<file path="config.mk">
export PLATFORM = ihp-sg13g2
export DESIGN_NAME = imem_loader
export DESIGN_NICKNAME = d
export VERILOG_FILES = /design/src/rtl/imem_loader_pkg.sv /design/src/rtl/imem_loader_word_assembler.sv /design/src/rtl/imem_loader.sv
export SDC_FILE = /design/constraint.sdc
export NUM_CORES = 1
export LEC_CHECK = 0
export ABC_CLOCK_PERIOD_IN_PS = 3950
export BUFFER_PORTS_ARGS = -buffer_cell sg13g2_buf_2
export CORE_MARGIN = 20
export CORE_UTILIZATION = 25
export DETAILED_ROUTE_END_ITERATION = 8
export PLACE_DENSITY = 0.48
export SETUP_SLACK_MARGIN = 0.1
export SYNTH_ARGS = -nofsm -noshare
export SYNTH_HDL_FRONTEND = slang
export SYNTH_HIERARCHICAL = 1
export SYNTH_SLANG_ARGS = --single-unit
</file>
<file path="constraint.sdc">
create_clock -name l_clk -period 3.95 [get_ports l_clk]
set_input_delay 0.395 -clock l_clk [delete_from_list [all_inputs] [get_ports l_clk]]
set_output_delay 0.395 -clock l_clk [all_outputs]
set_load 0.1 [all_outputs]
</file>
<file path="src/rtl/imem_loader_pkg.sv">
// rtl/imem_loader_pkg.sv - shared widths, loader state encodings, loader types
//
// Shared header for the instruction-memory loader. The `define block carries
// the datapath widths and the loader FSM encodings so benches can probe the
// state. The package turns them into typed constants for the RTL.
`ifndef IMEM_LOADER_DEFS
`define IMEM_LOADER_DEFS
`define DWIDTH    32
`define PC_WIDTH  32
`define LD_LEN_HI 3'd0
`define LD_LEN_LO 3'd1
`define LD_DATA   3'd2
`define LD_DONE   3'd3
`define LD_ERR    3'd4
`endif

package imem_loader_pkg;

    localparam int LD_DW = `DWIDTH;
    localparam int LD_AW = `PC_WIDTH;

    typedef enum logic [2:0] {
        ST_LEN_HI = `LD_LEN_HI,
        ST_LEN_LO = `LD_LEN_LO,
        ST_DATA   = `LD_DATA,
        ST_DONE   = `LD_DONE,
        ST_ERR    = `LD_ERR
    } ld_state_e;

    // Word index to byte address.
    function automatic logic [LD_AW-1:0] word_addr(input logic [LD_AW-1:0] idx);
        return idx << 2;
    endfunction

endpackage

</file>
<file path="src/rtl/imem_loader_word_assembler.sv">
// rtl/imem_loader_word_assembler.sv - 8-to-32 big-endian word assembler
//
// Ports:
//   clk_i, rst_i    : clock, synchronous active-high reset
//   clr_i           : drop any partial word and restart the byte count
//   shift_i         : a data byte is accepted this cycle
//   byte_i          : the accepted byte
//   word_o          : assembled word (valid while done_o is high)
//   done_o          : this cycle's byte completes a word
module word_assembler
    import imem_loader_pkg::*;
(
    input  logic             clk_i,
    input  logic             rst_i,
    input  logic             clr_i,
    input  logic             shift_i,
    input  logic [7:0]       byte_i,
    output logic [LD_DW-1:0] word_o,
    output logic             done_o
);

    logic [23:0] sr_q, sr_d;
    logic [1:0]  cnt_q, cnt_d;

    always_comb begin
        sr_d  = sr_q;
        cnt_d = cnt_q;
        if (clr_i) begin
            sr_d  = '0;
            cnt_d = '0;
        end else if (shift_i) begin
            sr_d  = {sr_q[15:0], byte_i};
            cnt_d = cnt_q + 2'd1;
        end
    end

    always_ff @(posedge clk_i) begin
        if (rst_i) begin
            sr_q  <= '0;
            cnt_q <= '0;
        end else begin
            sr_q  <= sr_d;
            cnt_q <= cnt_d;
        end
    end

    // The fourth byte is combined with the three held bytes directly, so the
    // loader can register the complete word on the same edge it is accepted.
    assign word_o = {sr_q, byte_i};
    assign done_o = shift_i && !clr_i && (cnt_q == 2'd3);

endmodule

</file>
<file path="src/rtl/imem_loader.sv">
// rtl/imem_loader.sv - boot-time byte-stream writer for instruction memory
//
// Ports:
//   l_clk, l_rst        : clock, synchronous active-high reset
//   l_i_valid, l_i_byte : byte stream in; l_o_ready accepts it
//   l_i_reload          : pulse that aborts/restarts loading (beats a transfer)
//   l_o_we, l_o_waddr,
//   l_o_wdata           : instruction-memory write port (byte address)
//   l_o_done, l_o_err   : program loaded / length exceeded DEPTH
//   l_o_core_rst_n      : datapath reset, released once loading is done
module imem_loader
    import imem_loader_pkg::*;
#(
    parameter int DEPTH = 256
) (
    input  logic             l_clk,
    input  logic             l_rst,
    input  logic             l_i_valid,
    input  logic [7:0]       l_i_byte,
    output logic             l_o_ready,
    input  logic             l_i_reload,
    output logic             l_o_we,
    output logic [LD_AW-1:0] l_o_waddr,
    output logic [LD_DW-1:0] l_o_wdata,
    output logic             l_o_done,
    output logic             l_o_err,
    output logic             l_o_core_rst_n
);

    localparam int IW = $clog2(DEPTH) + 1;

    ld_state_e        state_q;
    logic             ready_q;
    logic             we_q;
    logic [LD_AW-1:0] waddr_q;
    logic [LD_DW-1:0] wdata_q;
    logic             done_q;
    logic             err_q;
    logic             core_rst_n_q;
    logic [IW-1:0]    widx_q;
    logic [15:0]      nlen_q;
    logic [7:0]       len_hi_q;

    logic             xfer;
    logic [15:0]      n_w;
    logic             asm_clr;
    logic             asm_shift;
    logic [LD_DW-1:0] asm_word;
    logic             asm_done;

    // ready_q is the registered handshake, so it is also the acceptance term.
    assign xfer      = l_i_valid && ready_q && !l_i_reload;
    assign n_w       = {len_hi_q, l_i_byte};
    assign asm_clr   = l_i_reload || (state_q == ST_LEN_LO && xfer);
    assign asm_shift = (state_q == ST_DATA) && xfer;

    word_assembler u_asm (
        .clk_i   (l_clk),
        .rst_i   (l_rst),
        .clr_i   (asm_clr),
        .shift_i (asm_shift),
        .byte_i  (l_i_byte),
        .word_o  (asm_word),
        .done_o  (asm_done)
    );

    always_ff @(posedge l_clk) begin
        if (l_rst) begin
            state_q      <= ST_LEN_HI;
            ready_q      <= 1'b0;
            we_q         <= 1'b0;
            waddr_q      <= '0;
            wdata_q      <= '0;
            done_q       <= 1'b0;
            err_q        <= 1'b0;
            core_rst_n_q <= 1'b0;
            widx_q       <= '0;
            nlen_q       <= '0;
            len_hi_q     <= '0;
        end else begin
            we_q <= 1'b0;
            if (l_i_reload) begin
                state_q      <= ST_LEN_HI;
                ready_q      <= 1'b1;
                done_q       <= 1'b0;
                err_q        <= 1'b0;
                core_rst_n_q <= 1'b0;
                widx_q       <= '0;
                nlen_q       <= '0;
            end else begin
                case (state_q)
                    ST_LEN_HI: begin
                        ready_q <= 1'b1;
                        if (xfer) begin
                            len_hi_q <= l_i_byte;
                            state_q  <= ST_LEN_LO;
                        end
                    end
                    ST_LEN_LO: begin
                        if (xfer) begin
                            nlen_q <= n_w;
                            widx_q <= '0;
                            if (n_w == 16'd0) begin
                                state_q      <= ST_DONE;
                                ready_q      <= 1'b0;
                                done_q       <= 1'b1;
                                core_rst_n_q <= 1'b1;
                            end else if (32'(n_w) > 32'(DEPTH)) begin
                                state_q <= ST_ERR;
                                ready_q <= 1'b0;
                                err_q   <= 1'b1;
                            end else begin
                                state_q <= ST_DATA;
                            end
                        end
                    end
                    ST_DATA: begin
                        if (asm_done) begin
                            we_q    <= 1'b1;
                            wdata_q <= asm_word;
                            waddr_q <= word_addr(LD_AW'(widx_q));
                            widx_q  <= widx_q + IW'(1);
                            // Last word: done follows one cycle after the write.
                            if (32'(widx_q) == 32'(nlen_q) - 32'd1) begin
                                state_q <= ST_DONE;
                                ready_q <= 1'b0;
                            end
                        end
                    end
                    ST_DONE: begin
                        ready_q      <= 1'b0;
                        done_q       <= 1'b1;
                        core_rst_n_q <= 1'b1;
                    end
                    ST_ERR: begin
                        ready_q <= 1'b0;
                        err_q   <= 1'b1;
                    end
                    default: begin
                        state_q <= ST_LEN_HI;
                        ready_q <= 1'b1;
                    end
                endcase
            end
        end
    end

    assign l_o_ready      = ready_q;
    assign l_o_we         = we_q;
    assign l_o_waddr      = waddr_q;
    assign l_o_wdata      = wdata_q;
    assign l_o_done       = done_q;
    assign l_o_err        = err_q;
    assign l_o_core_rst_n = core_rst_n_q;

endmodule

</file>
After elaboration in Yosys (flattened, before gate mapping) --
Cells that the tools add are included.
Storage, ports and cells: logic and storage cells 87, latch bits 0, flip-flop bits (word level) 107, bits in writable memories 0, output and inout port bits 69, memories 0, input bits 12, bits in read-only memories 0
Operators by class: reduce and logical (&&, ||, !) cells 26, magnitude comparators 1, $add $sub $neg 3, divide/modulo/power cells 0, mux-type cells 25, bitwise operators 3, shift operators 0, multiply operators 0, equal/unequal tests 17
Operator list (count):
- $eq 9x32->1 | 1
- $mux 3 | 6
- $mux 9 | 2
- $pmux 9 s2 | 1
- $sub 16x1->17 const B | 1
- $gt 16x9->1 const B | 1
- $logic_not 16->1 | 1
- $mux 1 | 12
- $pmux 3 s4 | 1
- $reduce_and 3->1 | 4
- $add 9x1->9 const B | 1
- $ne 2x2->1 const B | 4
- $reduce_and 4->1 | 2
- $eq 3x2->1 const B | 2
- $logic_and 1x1->1 | 6
- $ne 2x1->1 const B | 3
- $ne 3x3->1 const B | 2
- $reduce_bool 2->1 | 3
- $reduce_or 2->1 | 3
- $reduce_and 5->1 | 1
- $ne 4x2->1 const B | 1
- $pmux 1 s2 | 2
- $eq 3x1->1 const B | 1
- $eq 3x3->1 const B | 1
- 10 further kinds | 13

Logic depth before layout (Yosys ltp) --
Gate-level depths: netlist of the first run.
depth in word-level cells 10, gate-level depth with buffers 14, mapped depth without buffers 10

Modules after synthesis --
Netlist of the first run, hierarchy kept.
Modules (own cells, without submodules):
- imem_loader | instances 1, area each 7457.1 um^2, cells each 485, sequential area each 3968.1 um^2
- word_assembler | instances 1, area each 2387.8 um^2, cells each 124, sequential area each 1273.7 um^2

Worst setup path before layout of the first run --
No wires, ideal clock.
kind register to register, from reg ready_q (netlist: l_o_ready), to reg widx_q[5], stages on the path, launching flop included 14, period minus slack after synthesis 2.107 ns, data required time 3.828 ns, library setup time 0.122 ns, buffers on the path 3, data arrival time 1.984 ns, path slack 1.843 ns, path through dfrbpq_1 > nand3b_1 > nor4_1 > buf_8 > nand2_1 > nor3_1 > nand3b_1 > buf_2 > nand2_1 > and2_1 > buf_2 > and4_1 > xnor2_1 > nor2_1
On the way: elaborated cells on any way between the ends 11, those cells by class eq/ne: 2; reduce/logical: 9
RTL lines:
- from (decl) | RTL line imem_loader.sv:33 | logic ready_q;
- from (signal assigned) | RTL line imem_loader.sv:70 | ready_q <= 1'b0;
- from (signal assigned) | RTL line imem_loader.sv:84 | ready_q <= 1'b1;
- from (signal assigned) | RTL line imem_loader.sv:93 | ready_q <= 1'b1;
- $logic_and 1x1->1 (2 in a row) | RTL line imem_loader.sv:52 | assign xfer = l_i_valid && ready_q && !l_i_reload;
- $logic_and 1x1->1 | RTL line imem_loader.sv:55 | assign asm_shift = (state_q == ST_DATA) && xfer;
- via asm_shift | RTL line imem_loader.sv:47 | logic asm_shift;
- $logic_and 1x1->1 (2 in a row) | RTL line imem_loader_word_assembler.sv:50 | assign done_o = shift_i && !clr_i && (cnt_q == 2'd3);
- via asm_done | RTL line imem_loader.sv:49 | logic asm_done;
- $ne 2x2->1 (no source line)
- $reduce_and 3->1 (no source line)
- to (signal assigned) | RTL line imem_loader.sv:122 | widx_q <= widx_q + IW'(1);
- to (decl) | RTL line imem_loader.sv:40 | logic [IW-1:0] widx_q;
The timed path passes the listed nets, and every way through them passes these cells. A chain may end at the register's enable or synchronous reset.

Worst setup path after layout of the first run --
from reg ready_q (netlist: l_o_ready), to reg wdata_q[6] (netlist: l_o_wdata[6])
On the way: elaborated cells on any way between the ends 9, those cells by class reduce/logical: 9
RTL lines:
- $logic_and 1x1->1 (2 in a row) | RTL line imem_loader.sv:52
- $logic_and 1x1->1 | RTL line imem_loader.sv:55
- via asm_shift | RTL line imem_loader.sv:47
- $logic_and 1x1->1 (2 in a row) | RTL line imem_loader_word_assembler.sv:50
- via asm_done | RTL line imem_loader.sv:49
- $reduce_and 3->1 (no source line)
- to (signal assigned) | RTL line imem_loader.sv:120 | wdata_q <= asm_word;
- to (decl) | RTL line imem_loader.sv:36 | logic [LD_DW-1:0] wdata_q;
The timed path passes the listed nets, and every way through them passes these cells.

==> metrics.txt, run 1 <==
status=finished with violations; failing checks=max-fanout violations; WL per Instance=23.9 um; Max Transition Viols Final=0; Clock Skew=0.00784 ns; Die Area=between 50000 and 60000 um2; largest net degree at the start of global routing=17; cts repair resizes=0; Syn Area/Cell=16.2 um2; postcts setup bufs=0; core area=around 38000 um2; RSZ-0062 raised after global routing=false; Area contributors post-synth=dfrbpq_1 (53%), nand2_1 (12%), a21oi_1 (7.9%); Worst Path Required=between 4 and 5 ns; filler cell count=roughly 2600; min cycle time layout=2.16 ns; number of H-tree levels=4; clk buf depth=2; maximum vdd drop=3010 uV; max frequency=0.464 GHz; R2R setup slack=1.79 ns; first-pass GRT wire length=29.2 mm; dpl ws=1.51 ns; Rel. slew slack=between 80 and 90%; final worst slack=1.79 ns; Post-Synthesis Cells=a little over 600; Rows=51; Die Y=238 um; Pwr Density=roughly 210 nW/um2; Setup crit end kind=flip-flop; CTS buffer count=17; Syn Std Cell Area=9840 um2; Nets=800; Setup violations, final=0; Worst EP arrival=between 2 and 2.5 ns; DRC viols=0; register area share after synthesis=53.2%; I/O pin count=between 80 and 90; Worst Hold Class=in -> reg; final wirelength=18.9 mm; Die W=238 um; hold_buf cts=0; Initial Util=25.8%; Final GP Congestion=0.505; synthesized flop and latch total=roughly 110; RR Startpoint=l_o_ready$_SDFFE_PP0P_; PortBufs=57; CTS Root Cell=buf_8; worst setup path startpoint=l_o_ready$_SDFFE_PP0P_; grt ovf=0; initial antenna violation count=0; maximum fanout along the worst path=8; Leak Pwr=1690 nW; Final ANT Viol Nets=0; final hold vios=0; Netlist cell types=34; total of max-cap violations=0; DR vias=4083; vias in the first global route=roughly 4300; via-per-instance ratio=about 5.2; Worst setup SP type=flip-flop; max-fanout violation count=1; leading area contributor after synthesis=dfrbpq_1; GRT Util Overall=4.54%; post-detail-place hpwl=14.9 mm; share of cells above drive strength 1=12.4%; Reg clk slew, reported paths=0.03 ns; number of diodes=0; initial DRC count=158; Final Cycle Share=54.6%; CP Class=reg -> reg; CTS tree=done; YS warnings=4; Least-Margin Pin Slew=0.285 ns; Area growth, synth to finish=18.4%; TAP cells=0; Setup TNS Final=0 ns; Min-Delay Startpoint=l_rst; 1st-pass router iterations=4; Yosys top cell area share=53.2%; Clk Latency, worst-skew pair=0.31 ns; Sink Count=between 100 and 150
-- Yosys cell counts (all sizes together) --
| library cell | n |
|---|---|
| mux2 | 3 |
| nor2 | 29 |
| nand2b | 27 |
| nor3 | 10 |
| xor2 | 7 |
| tielo | 1 |
| inv | 10 |
| xnor2 | 8 |
| o21ai | 17 |
| or3 | 1 |
| a21oi | 104 |
| nand3b | 4 |
| nand3 | 5 |
| nand4 | 7 |
| or2 | 4 |
| or4 | 5 |
| and4 | 1 |
| nor4 | 8 |
| nand2 | 161 |
| nor2b | 10 |
| tiehi | 2 |
| buf | 70 |
| a22oi | 2 |
| and3 | 2 |
| and2 | 3 |
| dfrbpq | 107 |
| a221oi | 1 |
-- worst max-delay path: stages, from the launching register on --
cell,delay [ns]
dfrbpq_1,0.20
nand3b_1,0.23
nor4_1,0.22
nand2_1,0.12
nor3_1,0.17
nand3b_1,0.30
nor2_1,0.21
buf_1,0.20
buf_1,0.21
nand2_1,0.09
a21oi_1,0.08
-- cell usage in the layout, fill, tap and decap left out, drive strengths merged, types with 4 or more instances in the layout --
cell type	n
nand3b	4
buf	120
tielo	23
or4	5
or2	4
a21oi	104
xor2	7
dfrbpq	107
inv	15
o21ai	17
nand2b	27
nand4	7
nor4	8
nor2b	10
nor2	29
nand3	5
tiehi	107
nand2	161
nor3	10
xnor2	8
-- path summary, 6_finish.rpt --
kind                           endpoint  depth (start not counted)
min reg2reg  l_o_wdata[31]$_SDFFE_PP0P_                          2
min          l_o_wdata[10]$_SDFFE_PP0P_                          2
max           l_o_wdata[6]$_SDFFE_PP0P_                         10
max reg2reg   l_o_wdata[6]$_SDFFE_PP0P_                         10
-- state kept, by name, indices dropped and copies added (netlist names) --
signal	flops
l_o_core_rst_n	1
l_o_err	1
l_o_ready	1
l_o_waddr	9
l_o_wdata	32
l_o_we	1
len_hi_q	8
nlen_q	16
state_q	3
u_asm/cnt_q	2
u_asm/sr_q	24
widx_q	9
-- layout make-up --
| class | count | area (um2) | share of cell area (%) |
|---|---|---|---|
| clock buffers | 17 | 749 | 6.43 |
| multi-input cells | 419 | 3790 | 32.5 |
| inverters | 10 | 54.4 | 0.467 |
| repair buffers | 103 | 851 | 7.30 |
| tie cells | 130 | 943 | 8.10 |
| flip-flops and latches | 107 | 5240 | 45.0 |
| clock inverters | 5 | 27.2 | 0.234 |
-- logic make-up (layout without fill, tap and decap cells) --
kind of cell	Yosys count	after routing	synth area share [%]
simple gates	277	277	23.2
buf+inv	80	135	8.07
mux	3	3	0.553
flops	107	107	53.2
other cells	3	130	0.221
compound gates	124	124	12.5
xor+xnor	15	15	2.21
-- per-stage QoR --
stage / cells / total power [mW] / util [%] / hold slack (ns) / area, um2
finish: 791 / 2.50 / 30.5 / 0.278 / 11700
global route: 791 / 2.57 / 30.5 / 0.271 / 11700
CTS: 791 / 2.52 / 30.5 / 0.260 / 11700
detailed placement: 769 / 1.58 / 28.5 / 0.287 / 10900
global placement: 769 / 1.58 / 28.5 / 0.287 / 10900
floorplan: 736 / 1.57 / - / 0.274 / 10800
-- power breakdown --
group / switching [mW] / internal, mW
registers: 0.00226 / 1.47
clock network: 0.318 / 0.611
logic: 0.0848 / 0.0103
total: 0.405 / 2.09
-- routing by layer --
layer	routed length [um]	vias to the layer above	GRT usage (%)
Metal1	-	2297	-
Metal4	80	3	0
Metal2	10100	1763	11.0
Metal5	7	-	0
Metal3	8680	20	7.49
No activity file was read; power rests on OpenSTA's default activity.
==> inputs of run 2 (changes only) <==
--- a/config.mk
+++ b/config.mk
@@ -5,7 +5,7 @@
 export SDC_FILE = /design/constraint.sdc
 export NUM_CORES = 1
 export LEC_CHECK = 0
-export ABC_CLOCK_PERIOD_IN_PS = 3950
+export ABC_CLOCK_PERIOD_IN_PS = 2100
 export BUFFER_PORTS_ARGS = -buffer_cell sg13g2_buf_2
 export CORE_MARGIN = 20
 export CORE_UTILIZATION = 25
==> constraint.sdc (replaced) <==
create_clock -name l_clk -period 2.1 [get_ports l_clk]
set_input_delay 0.21 -clock l_clk [delete_from_list [all_inputs] [get_ports l_clk]]
set_output_delay 0.21 -clock l_clk [all_outputs]
set_load 0.1 [all_outputs]
==> run 2 against run 1 <==
Net effect:
- the flow still finishes with violations (max-fanout violations)
- utilization up 0.21 points
- design area is 0.68% higher
- worst setup slack got worse by 1.4 ns
==> metrics.txt, run 2 (synthesis results as in run 1) <==
most common cell after layout, fill and taps aside=nand2_1; Worst EP arrival=1.93 ns (-0.40 ns); Min-Delay Startpoint=l_rst; Comb power frac=3.8% (about the same); Leak Pwr=1690 nW (+0.43%); clk buf depth=2 (unchanged); Sw Ratio=16.0% (-0.18 points); Worst Hold End=l_o_wdata[12]$_SDFFE_PP0P_; commonest cells after routing, fill and taps aside=nand2_1 (161), tiehi (107), dfrbpq_1 (106); final wirelength=19.1 mm (+0.98%); WP buf/inv=1 (-1); Sink Count=107 (unchanged); DR vias=4127 (+1.1%); Initial Util=25.8% (unchanged); worst hold path stage count=2 (unchanged); CP Class=reg -> reg; total of max-cap violations=0 (unchanged); initial DRC count=112 (-29%); number of H-tree levels=4 (unchanged); critical path's slowest cell=dfrbpq_2; max reg flops=32 (unchanged); reg2reg end=widx_q[5]$_SDFFE_PP0P_; min cycle time layout=1.75 ns (-0.407 ns); hold_buf cts=0 (unchanged); status=finished with violations; Worst Path Required=2.28 ns (-1.85 ns); RSZ-0062 raised after global routing=false; Switch Pwr=0.751 mW (+86%); Final Cycle Share=83.2% (+29 points); RR Startpoint=l_o_ready$_SDFFE_PP0P_; Setup crit end kind=flip-flop; via-per-instance ratio=5.15 (-0.18%); Clock power frac=37.1% (about the same); CTS Root Cell=buf_8; R2R setup slack=0.35 ns (-1.44 ns); maximum fanout along the worst path=6 (-2); DRC viols=0 (unchanged); Area growth, synth to finish=19.2%; Clk Latency, worst-skew pair=0.30 ns (about the same); Final GP Congestion=0.503 (-0.47%); first-pass GRT wire length=29.6 mm (+1.5%); Reg clk slew, reported paths=0.03 ns (about the same); cells on worst reg2reg path=11 (+1); CTS buffer count=17 (unchanged); max frequency=0.572 GHz (+23%); max-fanout violation count=1 (unchanged); Clock Skew=0.00427 ns (-0.00357 ns); Rel. slew slack=87.0% (-1.6 points); CP delay by family, top=simple AND/OR/NAND/NOR gates; TAP cells=0 (unchanged); CTS tree=done; GRT Util Overall=4.56% (+0.027 points); Worst Hold Class=in -> reg; filler cell count=2572 (-2.0%); maximum vdd drop=7810 uV (+160%); Pwr Density=399 nW/um2 (+86%); Int Pwr=3.93 mW (+88%); CP Cell Sequence=nand3b_1 > nor4_1 > nand2_1 > nor3_1 > nand3b_1 > buf_2 > nand2_1 > and2_1 > and4_1 > xnor2_1 > nor2_1; vias in the first global route=4410 (+1.9%); failing checks=max-fanout violations; Die Y=238 um (unchanged); cts repair resizes=0 (unchanged); largest net degree at the start of global routing=17 (unchanged); final hold vios=0 (unchanged); Reg power frac=59.1% (about the same); grt ovf=0 (unchanged); I/O pin count=81 (unchanged); Worst setup SP type=flip-flop; initial antenna violation count=0 (unchanged); Setup TNS Final=0 ns (unchanged); Die Area=56900 um2 (unchanged); Final ANT Viol Nets=0 (unchanged); WL per Instance=23.8 um (-0.28%); 1st-pass router iterations=4 (unchanged); Least-Margin Pin Slew=0.325 ns (+0.0399 ns); hold_ws=0.0878 ns (-0.190 ns); share of cells above drive strength 1=12.7% (+0.34 points); Max Transition Viols Final=0 (unchanged); peak per-stage delay on the critical path=0.20 ns (-0.10 ns); number of diodes=0 (unchanged); core area=38200 um2 (unchanged); Die W=238 um (unchanged); post-detail-place hpwl=14.9 mm (+0.54%); postcts setup bufs=0 (unchanged); Power Total=4.69 mW (+88%); Setup violations, final=0 (unchanged); Nets=810 (+1.3%); PortBufs=57 (unchanged); Rows=51 (unchanged)
-- run 2: power groups by stage --
stage,logic (mW),registers [mW],clock network [mW]
after CTS,0.177,2.77,1.79
after global routing,0.195,2.77,1.86
final,0.179,2.77,1.74
after floorplan,0.157,2.80,0
after global placement,0.177,2.80,0
after detailed placement,0.177,2.80,0
-- run 2: how the worst max path moves through the flow --
stage,start,to,cells past startpoint
floorplan,l_o_ready$_SDFFE_PP0P_,widx_q[5]$_SDFFE_PP0P_,14
finish,l_o_ready$_SDFFE_PP0P_,widx_q[5]$_SDFFE_PP0P_,11
global placement,l_i_reload,l_o_wdata[6]$_SDFFE_PP0P_,11
detailed placement,l_i_reload,l_o_wdata[1]$_SDFFE_PP0P_,11
CTS,l_o_ready$_SDFFE_PP0P_,l_o_wdata[1]$_SDFFE_PP0P_,10
global route,l_o_ready$_SDFFE_PP0P_,widx_q[6]$_SDFFE_PP0P_,11
-- run 2: metrics by stage --
step                utilization (%)  instances  setup slack, ns  cell area (um2)
floorplan                         -        736            0.149            10800
global placement               28.6        777            0.238            10900
detailed placement             28.6        777            0.116            10900
CTS                            30.7        799            0.211            11700
global route                   30.7        801            0.184            11700
finish                         30.7        801            0.352            11700
-- run 2: final cells by class --
| cell class | instances | area (um2) | area share, % |
|---|---|---|---|
| clock buffers | 17 | 749 | 6.39 |
| clock inverters | 5 | 27.2 | 0.232 |
| inverters | 10 | 54.4 | 0.464 |
| multi-input cells | 419 | 3790 | 32.3 |
| flip-flops and latches | 107 | 5240 | 44.7 |
| tie cells | 130 | 943 | 8.04 |
| repair buffers | 113 | 929 | 7.92 |
-- run 2: per-layer routing --
layer / GRT usage [%] / wire, um / vias up
Metal3: 7.72 / 8790 / 52
Metal5: 0 / 0 / -
Metal2: 10.8 / 10100 / 1761
Metal4: 0 / 179 / 0
Metal1: - / - / 2314
==> inputs of run 3 (changes only) <==
--- a/config.mk
+++ b/config.mk
@@ -5,7 +5,7 @@
 export SDC_FILE = /design/constraint.sdc
 export NUM_CORES = 1
 export LEC_CHECK = 0
-export ABC_CLOCK_PERIOD_IN_PS = 2100
+export ABC_CLOCK_PERIOD_IN_PS = 1790
 export BUFFER_PORTS_ARGS = -buffer_cell sg13g2_buf_2
 export CORE_MARGIN = 20
 export CORE_UTILIZATION = 25
==> constraint.sdc (replaced) <==
create_clock -name l_clk -period 1.79 [get_ports l_clk]
set_input_delay 0.179 -clock l_clk [delete_from_list [all_inputs] [get_ports l_clk]]
set_output_delay 0.179 -clock l_clk [all_outputs]
set_load 0.1 [all_outputs]
==> run 3 against run 2 <==
Net effect:
- design area rose by 1.8%
- register-to-register slack got worse by 0.11 ns
- routed wire length increased by 0.48%
- the flow still finishes with violations (max-fanout violations)
- combinational power rose by 19%
- largest cell class unchanged
- die area is the same
- clock power increased by 23%
- clock skew is 0.0040 ns higher
- hold slack got worse by 0.0039 ns
- via count up 0.39%
- highest routed layer unchanged
- largest power group unchanged
- sequential share of layout area decreased by 0.79 points
- non-clock buffer count up 3
- sequential power grew 17%
==> metrics.txt, run 3 (synthesis results as in run 1) <==
status=finished with violations; failing checks=max-fanout violations; initial antenna violation count=0 (unchanged); Sink Count=107 (unchanged); RSZ-0062 raised after global routing=false; Die W=238 um (unchanged); peak per-stage delay on the critical path=0.19 ns (about the same); largest net degree at the start of global routing=17 (unchanged); Setup TNS Final=0 ns (unchanged); Reg power frac=58.0% (-1.1 points); max reg flops=32 (unchanged); clk buf depth=2 (unchanged); I/O pin count=81 (unchanged); PortBufs=57 (unchanged); Sw Ratio=16.5% (+0.44 points); core area=38200 um2 (unchanged); number of H-tree levels=4 (unchanged); Worst EP arrival=1.72 ns (-0.21 ns); final wirelength=19.2 mm (+0.48%); Max Transition Viols Final=0 (unchanged); Final Cell Area=11900 um2 (+1.8%); post-layout util=31.3% (+0.55 points); post-detail-place hpwl=14.9 mm (-0.57%); max frequency=0.647 GHz (+13%); WP buf/inv=2 (+1); final worst slack=0.244 ns (-0.108 ns); CP Class=reg -> reg; total of max-cap violations=0 (unchanged); CP delay by family, top=simple AND/OR/NAND/NOR gates; CTS buffer count=17 (unchanged); Rows=51 (unchanged); Least-Margin Pin Slew=0.248 ns (-0.0768 ns); min cycle time layout=1.55 ns (-0.202 ns); Switch Pwr=0.923 mW (+23%); Clock power frac=38.2% (+1.1 points); Setup violations, final=0 (unchanged); Worst Hold Class=in -> reg; DRC viols=0 (unchanged); Pwr Density=469 nW/um2 (+17%); Final Cycle Share=86.4% (+3.1 points); Area growth, synth to finish=21.3%; Die Area=56900 um2 (unchanged); Comb power frac=3.8% (about the same); dpl ws=0.0551 ns (-0.0606 ns); Leak Pwr=1680 nW (-0.74%); max-fanout violation count=1 (unchanged); hold_buf cts=0 (unchanged); vias in the first global route=4448 (+0.86%); via-per-instance ratio=5.09 (-1.2%); Final ANT Viol Nets=0 (unchanged); sequential cell area=5240 um2 (unchanged); Int Pwr=4.68 mW (+19%); share of cells above drive strength 1=14.7% (+2.0 points); Final GP Congestion=0.507 (+0.72%); Initial Util=25.8% (unchanged); Clk Latency, worst-skew pair=0.30 ns (about the same); hold_ws=0.0838 ns (-0.00395 ns); Worst Path Required=1.97 ns (-0.31 ns); Nets=813 (+0.37%); CTS tree=done; CP Cell Sequence=nand3b_1 > buf_1 > or4_1 > nand2_1 > nor3_2 > nand3b_1 > buf_2 > nand2_2 > and2_2 > nand3_1 > xor2_1 > nor2_1; Rel. slew slack=90.1% (+3.1 points); most common cell after layout, fill and taps aside=nand2_1; maximum vdd drop=7070 uV (-9.4%); maximum fanout along the worst path=6 (unchanged); DR vias=4143 (+0.39%); CTS Root Cell=buf_8; Worst setup SP type=flip-flop; Die Y=238 um (unchanged); initial DRC count=119 (+6.3%); Post-DP Area=11100 um2 (+1.1%); first-pass GRT wire length=29.6 mm (about the same); grt ovf=0 (unchanged); 1st-pass router iterations=4 (unchanged); filler cell count=2579 (+0.27%); final hold vios=0 (unchanged); commonest cells after routing, fill and taps aside=nand2_1 (159), tiehi (107), dfrbpq_1 (106); Multi-input gate area=3830 um2 (+1.1%); GRT Util Overall=4.56% (about the same); TAP cells=0 (unchanged); Clock Skew=0.00831 ns (+0.00404 ns); critical path's slowest cell=dfrbpq_2; number of diodes=0 (unchanged); WL per Instance=23.6 um (-1.1%); Setup crit end kind=flip-flop; cell mode on critical path=nand3b_1; Reg clk slew, reported paths=0.03 ns (about the same)
[run 3: layout make-up]
class / instances / area share [%]
Tie cell: 130 / 7.90
Inverter: 10 / 0.456
Multi-Input combinational cell: 419 / 32.0
Sequential cell: 107 / 43.9
Clock buffer: 27 / 6.88
Clock inverter: 5 / 0.228
Timing Repair Buffer: 116 / 8.60
[run 3: power groups by stage]
stage / sequential [mW] / combinational, mW / clock [mW]
after global routing: 3.25 / 0.232 / 2.28
final: 3.25 / 0.213 / 2.14
after floorplan: 3.28 / 0.184 / 0
after CTS: 3.25 / 0.210 / 2.19
after detailed placement: 3.28 / 0.210 / 0
after global placement: 3.28 / 0.210 / 0
[run 3: worst paths after layout]
path	startpoint	end	slack, ns	cells after the start
min reg2reg	l_o_wdata[27]$_SDFFE_PP0P_	l_o_wdata[27]$_SDFFE_PP0P_	0.29	2
max	l_o_ready$_SDFFE_PP0P_	widx_q[4]$_SDFFE_PP0P_	0.24	12
max reg2reg	l_o_ready$_SDFFE_PP0P_	widx_q[4]$_SDFFE_PP0P_	0.24	12
min	l_rst	l_o_wdata[12]$_SDFFE_PP0P_	0.08	2
[run 3: worst reg2reg max path: cells and delay by family (launching register included)]
kind	cells	stage delay (ns)
simple gates	9	0.85
buf+inv	2	0.27
flops	1	0.19
xor+xnor	1	0.12
[run 3: routing by layer]
layer	vias up	track usage, %	routed length, um
Metal2	1801	10.5	10000
Metal5	-	0	0
Metal3	14	7.99	9100
Metal4	0	0	62
Metal1	2328	-	-
[run 3: repair_timing]
action / in CTS / in global routing
resized for setup: 0 / 5
endpoints found under the setup margin: 0 / 46
setup buffers: 0 / 3
[run 3: through the flow]
step | power, mW | cells
final | 5.60 | 814
after global routing | 5.76 | 814
after CTS | 5.65 | 811
after detailed placement | 3.49 | 779
after global placement | 3.49 | 779
after floorplan | 3.47 | 736
